[config.mk]
export PLATFORM = ihp-sg13g2
export DESIGN_NAME = volleyball_match_ctrl
export DESIGN_NICKNAME = d
export VERILOG_FILES = /design/src/rtl/volleyball_match_ctrl.sv
export SDC_FILE = /design/constraint.sdc
export NUM_CORES = 1
export LEC_CHECK = 0
export BUFFER_PORTS_ARGS = -buffer_cell sg13g2_buf_2
export CAP_MARGIN = 20
export CORE_MARGIN = 20
export CORE_UTILIZATION = 57
export DETAILED_ROUTE_END_ITERATION = 8
export PLACE_DENSITY = 0.78
export SLEW_MARGIN = 5
export SYNTH_ARGS = -nofsm -noshare
export SYNTH_HDL_FRONTEND = slang
export SYNTH_SLANG_ARGS = --single-unit
[constraint.sdc]
create_clock -name clk -period 4.55 [get_ports clk]
set_input_delay 0.6825 -clock clk [delete_from_list [all_inputs] [get_ports clk]]
set_output_delay 0.6825 -clock clk [all_outputs]
set_load 0.05 [all_outputs]
[src/rtl/volleyball_match_ctrl.sv]
// ============================================================================
// volleyball_match_ctrl
//
// Match-level controller for the volleyball scoreboard. Turns single-cycle
// rally events into per-team set scores, service possession, set totals and
// a match result. Sets are won by reaching the target with a two-point lead.
// The deciding fifth set uses a shorter target. After a set is won, the final
// score is held on the display for a few cycles and then the next set starts.
//
// Parameters
//   SET_PTS      target points for sets 1..4
//   FINAL_PTS    target points for the deciding set 5
//   SETS_TO_WIN  sets needed to win the match (max 3)
//   HOLD_CYCLES  cycles the finished set score stays frozen (>= 1)
//
// Ports
//   clk          clock
//   rst          asynchronous active-high reset
//   pt_a, pt_b   one-cycle rally-won pulses for team A / team B
//   undo         one-cycle pulse, revoke the last accepted point of the set
//   new_match    one-cycle pulse, synchronous restart of the whole match
//   score_a/b    current-set points per team
//   sets_a/b     sets won per team
//   set_num      current set, 1..5
//   set_inc_a/b  one-cycle pulse when that team wins a set
//   serve        0 = A serving, 1 = B serving
//   match_done   high once the match has been decided
//   winner       match winner (0 = A, 1 = B), valid while match_done is high
// ============================================================================
module volleyball_match_ctrl #(
    parameter int SET_PTS     = 25,
    parameter int FINAL_PTS   = 15,
    parameter int SETS_TO_WIN = 3,
    parameter int HOLD_CYCLES = 4
) (
    input  logic       clk,
    input  logic       rst,
    input  logic       pt_a,
    input  logic       pt_b,
    input  logic       undo,
    input  logic       new_match,
    output logic [5:0] score_a,
    output logic [5:0] score_b,
    output logic [1:0] sets_a,
    output logic [1:0] sets_b,
    output logic [2:0] set_num,
    output logic       set_inc_a,
    output logic       set_inc_b,
    output logic       serve,
    output logic       match_done,
    output logic       winner
);

    localparam logic [1:0] ST_PLAY      = 2'd0;
    localparam logic [1:0] ST_SET_END   = 2'd1;
    localparam logic [1:0] ST_MATCH_END = 2'd2;

    // The hold counter runs 0..HOLD_CYCLES-1 while the set score is frozen.
    localparam int              HOLD_W       = (HOLD_CYCLES > 1) ? $clog2(HOLD_CYCLES) : 1;
    localparam logic [HOLD_W-1:0] HOLD_LAST  = HOLD_W'(HOLD_CYCLES - 1);

    localparam logic [6:0] SET_TARGET   = 7'(SET_PTS);
    localparam logic [6:0] FINAL_TARGET = 7'(FINAL_PTS);
    localparam logic [1:0] SETS_GOAL    = 2'(SETS_TO_WIN);
    localparam logic [5:0] SCORE_MAX    = 6'd63;

    // Registered state
    logic [1:0]        state;
    logic [HOLD_W-1:0] hold_cnt;
    logic              hist_valid;
    logic              hist_team;
    logic              hist_serve;

    // Next-state values
    logic [1:0]        state_d;
    logic [HOLD_W-1:0] hold_cnt_d;
    logic              hist_valid_d;
    logic              hist_team_d;
    logic              hist_serve_d;
    logic [5:0]        score_a_d;
    logic [5:0]        score_b_d;
    logic [1:0]        sets_a_d;
    logic [1:0]        sets_b_d;
    logic [2:0]        set_num_d;
    logic              set_inc_a_d;
    logic              set_inc_b_d;
    logic              serve_d;
    logic              match_done_d;
    logic              winner_d;

    // Point evaluation helpers. A point is only meaningful when exactly one
    // team pulses; pt_b doubles as the scorer's team index in that case.
    logic       point_valid;
    logic       scorer;
    logic [5:0] win_cur;
    logic [5:0] lose_cur;
    logic [6:0] win_new;
    logic [6:0] target;
    logic       set_won;
    logic [1:0] sets_new;
    logic [2:0] set_num_next;
    logic       undo_ok;

    assign point_valid  = pt_a ^ pt_b;
    assign scorer       = pt_b;
    assign win_cur      = scorer ? score_b : score_a;
    assign lose_cur     = scorer ? score_a : score_b;
    assign win_new      = {1'b0, win_cur} + 7'd1;
    assign target       = (set_num == 3'd5) ? FINAL_TARGET : SET_TARGET;
    // Win check uses the post-increment score, widened so the +2 lead test
    // cannot wrap.
    assign set_won      = (win_new >= target) && (win_new >= ({1'b0, lose_cur} + 7'd2));
    assign sets_new     = scorer ? (sets_b + 2'd1) : (sets_a + 2'd1);
    assign set_num_next = set_num + 3'd1;
    // Undo yields to any simultaneous point pulse, including a conflicting pair.
    assign undo_ok      = undo && !pt_a && !pt_b && hist_valid;

    // Next-state computation. new_match overrides everything at the end so it
    // behaves as a synchronous restart from any state.
    always_comb begin
        state_d      = state;
        hold_cnt_d   = hold_cnt;
        hist_valid_d = hist_valid;
        hist_team_d  = hist_team;
        hist_serve_d = hist_serve;
        score_a_d    = score_a;
        score_b_d    = score_b;
        sets_a_d     = sets_a;
        sets_b_d     = sets_b;
        set_num_d    = set_num;
        set_inc_a_d  = 1'b0;
        set_inc_b_d  = 1'b0;
        serve_d      = serve;
        match_done_d = match_done;
        winner_d     = winner;

        case (state)
            ST_PLAY: begin
                if (point_valid) begin
                    // A saturated score swallows the point without touching
                    // history, so a later undo still revokes the older point.
                    if (win_cur != SCORE_MAX) begin
                        if (scorer) begin
                            score_b_d = win_new[5:0];
                        end else begin
                            score_a_d = win_new[5:0];
                        end
                        serve_d      = scorer;
                        hist_valid_d = 1'b1;
                        hist_team_d  = scorer;
                        hist_serve_d = serve;

                        if (set_won) begin
                            if (scorer) begin
                                sets_b_d    = sets_new;
                                set_inc_b_d = 1'b1;
                            end else begin
                                sets_a_d    = sets_new;
                                set_inc_a_d = 1'b1;
                            end
                            if (sets_new == SETS_GOAL) begin
                                state_d      = ST_MATCH_END;
                                match_done_d = 1'b1;
                                winner_d     = scorer;
                            end else begin
                                state_d    = ST_SET_END;
                                hold_cnt_d = '0;
                            end
                        end
                    end
                end else if (undo_ok) begin
                    if (hist_team) begin
                        score_b_d = score_b - 6'd1;
                    end else begin
                        score_a_d = score_a - 6'd1;
                    end
                    serve_d      = hist_serve;
                    hist_valid_d = 1'b0;
                end
            end

            ST_SET_END: begin
                if (hold_cnt == HOLD_LAST) begin
                    score_a_d    = '0;
                    score_b_d    = '0;
                    set_num_d    = set_num_next;
                    hist_valid_d = 1'b0;
                    // Odd sets open with A serving, even sets with B.
                    serve_d      = ~set_num_next[0];
                    state_d      = ST_PLAY;
                end else begin
                    hold_cnt_d = hold_cnt + HOLD_W'(1);
                end
            end

            ST_MATCH_END: begin
            end

            default: begin
                state_d = ST_PLAY;
            end
        endcase

        if (new_match) begin
            state_d      = ST_PLAY;
            hold_cnt_d   = '0;
            hist_valid_d = 1'b0;
            hist_team_d  = 1'b0;
            hist_serve_d = 1'b0;
            score_a_d    = '0;
            score_b_d    = '0;
            sets_a_d     = '0;
            sets_b_d     = '0;
            set_num_d    = 3'd1;
            set_inc_a_d  = 1'b0;
            set_inc_b_d  = 1'b0;
            serve_d      = 1'b0;
            match_done_d = 1'b0;
            winner_d     = 1'b0;
        end
    end

    // State and output registers; every output is driven straight from here.
    always_ff @(posedge clk or posedge rst) begin
        if (rst) begin
            state      <= ST_PLAY;
            hold_cnt   <= '0;
            hist_valid <= 1'b0;
            hist_team  <= 1'b0;
            hist_serve <= 1'b0;
            score_a    <= '0;
            score_b    <= '0;
            sets_a     <= '0;
            sets_b     <= '0;
            set_num    <= 3'd1;
            set_inc_a  <= 1'b0;
            set_inc_b  <= 1'b0;
            serve      <= 1'b0;
            match_done <= 1'b0;
            winner     <= 1'b0;
        end else begin
            state      <= state_d;
            hold_cnt   <= hold_cnt_d;
            hist_valid <= hist_valid_d;
            hist_team  <= hist_team_d;
            hist_serve <= hist_serve_d;
            score_a    <= score_a_d;
            score_b    <= score_b_d;
            sets_a     <= sets_a_d;
            sets_b     <= sets_b_d;
            set_num    <= set_num_d;
            set_inc_a  <= set_inc_a_d;
            set_inc_b  <= set_inc_b_d;
            serve      <= serve_d;
            match_done <= match_done_d;
            winner     <= winner_d;
        end
    end

endmodule

### Yosys cells after proc, flatten, opt, wreduce, memory -nomap -nowiden

Cells that the tools add are included.

| storage, ports and cells | value |
|---|---|
| flip-flop bits (word level) | 31 |
| word-level logic and storage cells | 164 |

| operators by class | value |
|---|---|
| add/subtract/negate cells | 8 |
| order comparisons | 2 |
| equality and inequality tests | 20 |
| mux-type cells | 91 |
| bitwise logic cells | 2 |
| reductions and logical operators | 26 |

Operators with widths:

| operator | count |
|---|---|
| two-way mux 6 bit | 15 |
| two-way mux 2 bit | 25 |
| two-way mux 1 bit | 41 |
| inequality test 4 bit (second input constant) | 6 |
| one-hot mux 6 bit (2 select lines) | 2 |
| AND reduction 5 bit | 4 |
| inequality test 3 bit (second input constant) | 6 |
| AND reduction 6 bit | 3 |
| nonzero test 2 bit | 8 |
| subtractor 6 x 1 -> 6 bit (second input constant) | 2 |
| two-way mux 3 bit | 3 |
| adder 6 x 1 -> 7 bit (second input constant) | 1 |
| adder 6 x 2 -> 7 bit (second input constant) | 1 |
| greater-or-equal comparator 7 x 5 -> 1 bit | 1 |
| greater-or-equal comparator 7 bit | 1 |
| adder 2 x 1 -> 2 bit (second input constant) | 3 |
| == test 2 bit (second input constant) | 3 |
| inequality test 6 bit (second input constant) | 1 |
| one-hot mux 2 bit (3 select lines) | 1 |
| two-way mux 5 bit | 1 |
| logical AND 1 bit | 4 |
| one-hot mux 1 bit (2 select lines) | 2 |
| one-hot mux 2 bit (2 select lines) | 1 |
| AND reduction 4 bit | 1 |
| 12 further kinds | 13 |

### Depth between registers and ports, before layout

| logic depth | value |
|---|---|
| depth in word-level cells | 9 |
| depth in mapped cells | 11 |
| depth with buffers taken out | 8 |

### Least setup slack after synthesis

OpenSTA, ideal clock, no wires.

| timing | value |
|---|---|
| kind | input -> register |
| start point | in pt_b |
| end point | reg winner |
| library setup time | 0.122 ns |
| arrival | 1.956 ns |
| required time | 4.428 ns |
| path slack | 2.472 ns |
| stages | 9 |
| cell sequence | buf_2 inv_1 buf_2 mux2_1 a21oi_1 o21ai_1 a221oi_1 a21o_1 mux2_1 |

| on the way | value |
|---|---|
| longest elaborated chain between the ends | 6 |
| elaborated cells between the ends (all ways) | 22 |
| those cells by class | add/sub (2); order compare (2); eq/ne (2); mux (9); bitwise (1); reduce/logical (6) |

Ends and longest elaborated chain:

| item | RTL line | text |
|---|---|---|
| from (decl) | 39 | `input logic pt_b,` |
| two-way mux 6 bit, or another cell as far along | 106 | `assign win_cur = scorer ? score_b : score_a;` |
| adder 6 x 1 -> 7 bit, or another cell as far along | 108 | `assign win_new = {1'b0, win_cur} + 7'd1;` |
| greater-or-equal comparator 7 x 5 -> 1 bit, or another cell as far along | 112 | `assign set_won = (win_new >= target) && (win_new >= ({1'b0, lose_cur} + 7'd2));` |
| logical AND 1 bit / two-way mux 1 bit (equally long branches) | 112, 139 |  |
| nonzero test 2 bit (no source line) / two-way mux 1 bit (equally long branches) | n/a |  |
| AND reduction 5 bit (no source line) / two-way mux 1 bit (equally long branches) | n/a |  |
| to (signal assigned) | 256 | `winner <= winner_d;` |
| to (decl) | 51 | `output logic winner` |

Several ways; a longest one is shown, not always the timed one. The select of a mux whose other input is x is not followed.
A chain may end at the register's enable or synchronous reset.

### Worst setup path after layout

| timing | value |
|---|---|
| start point | in pt_b |
| end point | reg score_b[4] |

| on the way | value |
|---|---|
| longest elaborated chain between the ends | 7 |
| elaborated cells between the ends (all ways) | 17 |
| those cells by class | add/sub (1); eq/ne (5); mux (6); bitwise (1); reduce/logical (4) |

Ends and longest elaborated chain:

| item | RTL line | text |
|---|---|---|
| two-way mux 6 bit | 106 |  |
| adder 6 x 1 -> 7 bit | 108 |  |
| two-way mux 6 bit | 143 | `if (scorer) begin` |
| two-way mux 6 bit | 142 | `if (win_cur != SCORE_MAX) begin` |
| two-way mux 6 bit | 139 | `if (point_valid) begin` |
| one-hot mux 6 bit (2 select lines) | 137 | `case (state)` |
| two-way mux 6 bit | 204 | `if (new_match) begin` |
| to (signal assigned) | 248 | `score_b <= score_b_d;` |
| to (decl) | 43 | `output logic [5:0] score_b,` |

Several ways; a longest one is shown, not always the timed one. The select of a mux whose other input is x is not followed.

==> qor.csv <==
stage,metric,value,unit
run_status,run_status,finished clean,
logic_synthesis,ys_ff_latch,31,
drt,ant_nets,0,
global_route,grt.total_usage,7.83,%
final_layout,fillers,400,
hold_path,min_path_cells,2,
timing,hold_slack,0.296,ns
place,dp_worst_setup_slack,2.09,ns
timing,slew-limit-headroom,83.1,%
worst_setup_path,worst-path-max-fanout,8,
worst_setup_path,crit_arrival,2.37,ns
drt,routedWlPerCell,23.2,um
place,dp_hpwl,7.01,mm
worst_setup_path,worst_ep_required_time,4.64,ns
logic_synthesis,synth_cells,340,
logic_synthesis,syn-cell-area,4560,um2
global_route,first_pass_grt_wire_length,14.6,mm
final_layout,fin_nets,393,
die,fp.coreArea,7420,um2
cts,clock_sink_count,31,
final_layout,synthToLayoutAreaGrowth,7.64,%
global_route,grt_start_max_net_pins,9,
cts,cts_inserted_buffers,9,
global_route,use_metal3,13.2,%
timing,worst_slack,2.27,ns
global_route,first_global_vias,2539,
die,floorplan.tapcells,0,
logic_synthesis,synth_seq_area_share,33.3,%
hold_path,hp-class,reg -> reg,
logic_synthesis,synth_nets,346,
global_route,grt_most_used_layer,Metal2,
timing,finalSetupViolations,0,
die,chipWidth,129,um
drt,avgViaCountPerCell,6.35,
worst_setup_path,startpoint,pt_b,
timing,finalCriticalPeriod,2.28,ns
global_route,grt_util_metal2,18.8,%
timing,skew,0.00415,ns
global_route,grtUsagemetal4,0,%
final_layout,n_diodes,0,
place,final_wtd_congestion,0.482,
timing,clock.fmax,0.439,GHz
drt,routed-via-count,2450,
drt,drt_first_iter_violations,148,
global_route,antenna_violations_before_repair,0,
worst_setup_path,critical_path.startpoint_type,input port,
cts,insertion_delay,0.22,ns
cts,ctsResizeCount,0,
cts,postCtsSetupRepairBufs,0,
logic_synthesis,synth-warning-count,1,
cts,clockRootBuffer,sg13g2_buf_4,
timing,grt_setup_unrepaired,no,
worst_setup_path,origin_of_the_critical_flop_to_flop_path,score_b[3],
job,max_cap_violations,0,
final_layout,seqCellArea,1520,um2
worst_setup_path,worst_setup_path_end_kind,register,
worst_setup_path,timing.rr.end,sets_b[1],
drt,route.final.wire_length,8.95,mm
power_and_ir_drop,power_density,271,nW/um2
logic_synthesis,postSynthAreaPerCell,13.4,um2
place,portBuffers,29,
timing,drv_slew,0,
die,floorplan.rows,22,
worst_setup_path,rrSetupSlack,2.51,ns
cts,clk_pin_slew_worst_paths,0.04,ns
power_and_ir_drop,vdd_ir_drop_max,2.25,mV
timing,fin_tns_setup,0,ns
cts,cts.htree.levels,3,
drt,drt_pass1_iterations,4,
die,floorplan.die_area,16800,um2
final_layout,multiInputGateArea,2670,um2
timing,drv_fanout,0,
cts,cts.path.max_buffers,2,
logic_synthesis,synth.distinct_cells,30,
power_and_ir_drop,leakagePower,0.179,uW
timing,hold_violations,0,
cts,cts_hold_buf,0,
worst_setup_path,setup.worst_path.end,score_b[4],
die,start_util,61.4,%
timing,transition_at_the_pin_with_the_smallest_max_transition_slack,0.424,ns
die,die_h,129,um
timing,finalCritPeriodShare,50.1,%
power_and_ir_drop,design_power_total,1330,uW
die,design.portCount,30,
global_route,grt.overflow.total,0,
worst_setup_path,r2r_cells,9,
cts,cts_tree,done,
drt,drc,0,
worst_setup_path,critical_path_class,in -> reg,
final_layout,layout-drive-gt1-share,11.7,%
-- kinds of logic after synthesis --
| kind of cell | share of synthesized area [%] |
|---|---|
| AO/OA/AOI/OAI | 18.0 |
| XOR/XNOR | 7.00 |
| buffers and inverters | 8.16 |
| flip-flops | 33.3 |
| multiplexers | 5.37 |
| AND/OR/NAND/NOR | 28.1 |
-- placed cells by master (no fill, tap or decap), types with 14 or more instances in the layout --
cell and n:
sg13g2_a21oi_1 29, sg13g2_buf_1 30, sg13g2_buf_2 29, sg13g2_dfrbpq_1 31
sg13g2_inv_1 20, sg13g2_nand2_1 19, sg13g2_nand3_1 16, sg13g2_nor2_1 37
sg13g2_nor3_1 14, sg13g2_o21ai_1 43
-- worst max-delay path: stages --
cell,delay [ns]
sg13g2_buf_2,0.05
sg13g2_buf_1,0.16
sg13g2_buf_1,0.20
sg13g2_nor2b_2,0.20
sg13g2_or2_1,0.11
sg13g2_nand3_1,0.08
sg13g2_a21oi_1,0.20
sg13g2_a21oi_1,0.30
sg13g2_or2_1,0.22
sg13g2_or2_1,0.13
sg13g2_o21ai_1,0.03
-- synthesized netlist by cell type --
cell type	number	area share (%)
sg13g2_nand3_1	16	3.2
sg13g2_a22oi_1	7	1.7
sg13g2_nor2b_1	13	2.6
sg13g2_mux2_1	8	3.2
sg13g2_inv_1	19	2.3
sg13g2_and2_1	9	1.8
sg13g2_nand3b_1	2	0.56
sg13g2_nor2_1	37	5.9
sg13g2_nand4_1	6	1.4
sg13g2_buf_2	8	1.6
sg13g2_nor2b_2	2	0.56
sg13g2_or3_1	2	0.56
sg13g2_nor4_1	2	0.48
sg13g2_buf_4	3	0.96
sg13g2_mux2_2	5	2.2
sg13g2_buf_8	4	2.1
sg13g2_a221oi_1	2	0.64
sg13g2_and4_1	1	0.32
sg13g2_xor2_1	11	3.5
sg13g2_o21ai_1	43	8.6
sg13g2_or2_1	11	2.2
sg13g2_a21o_1	5	1.4
sg13g2_a21oi_1	29	5.8
sg13g2_nor3_1	14	2.8
sg13g2_dfrbpq_1	31	33
sg13g2_nand2b_1	7	1.4
sg13g2_buf_1	8	1.3
sg13g2_and3_1	5	1.4
sg13g2_nand2_1	19	3.0
sg13g2_xnor2_1	11	3.5
-- flip-flops by register name, summed over array words and instances (netlist names), 2 cells and up --
name	cells
score_b	6
state	2
hold_cnt	2
score_a	6
set_num	3
sets_b	2
sets_a	2
-- area by class of cell --
| cell class | count | share of cell area [%] |
|---|---|---|
| multi-input cells | 267 | 54.4 |
| flip-flops and latches | 31 | 30.9 |
| repair buffers | 59 | 9.80 |
| clock buffers | 9 | 2.66 |
| inverters | 19 | 2.11 |
| clock inverters | 1 | 0.111 |
-- how the worst min path moves through the flow --
stage | start | end
2_1_floorplan | hist_team | hist_team
3_3_place_gp | match_done | match_done
4_1_cts | match_done | match_done
3_5_place_dp | match_done | match_done
5_1_grt | match_done | match_done
6_report | match_done | match_done
-- per-stage QoR --
stage	utilization [%]	cell area [um2]	instances
CTS	66.1	4910	386
global route	66.1	4910	386
floorplan	-	4560	340
finish	66.1	4910	386
global placement	64.3	4770	376
detailed placement	64.3	4770	376
-- power by group --
part	internal [uW]	switching [uW]
clock network	72.7	61.9
registers	471	41.3
logic	245	436
total	789	539
-- per-layer routing --
layer   part of all wire [%]  wire [um]  vias up
Metal5                     0          0        -
Metal2                    48       4330     1116
Metal3                    48       4270       56
Metal1                     -          -     1278
Metal4                   3.9        347        0
No activity file was read; power rests on OpenSTA's default activity.
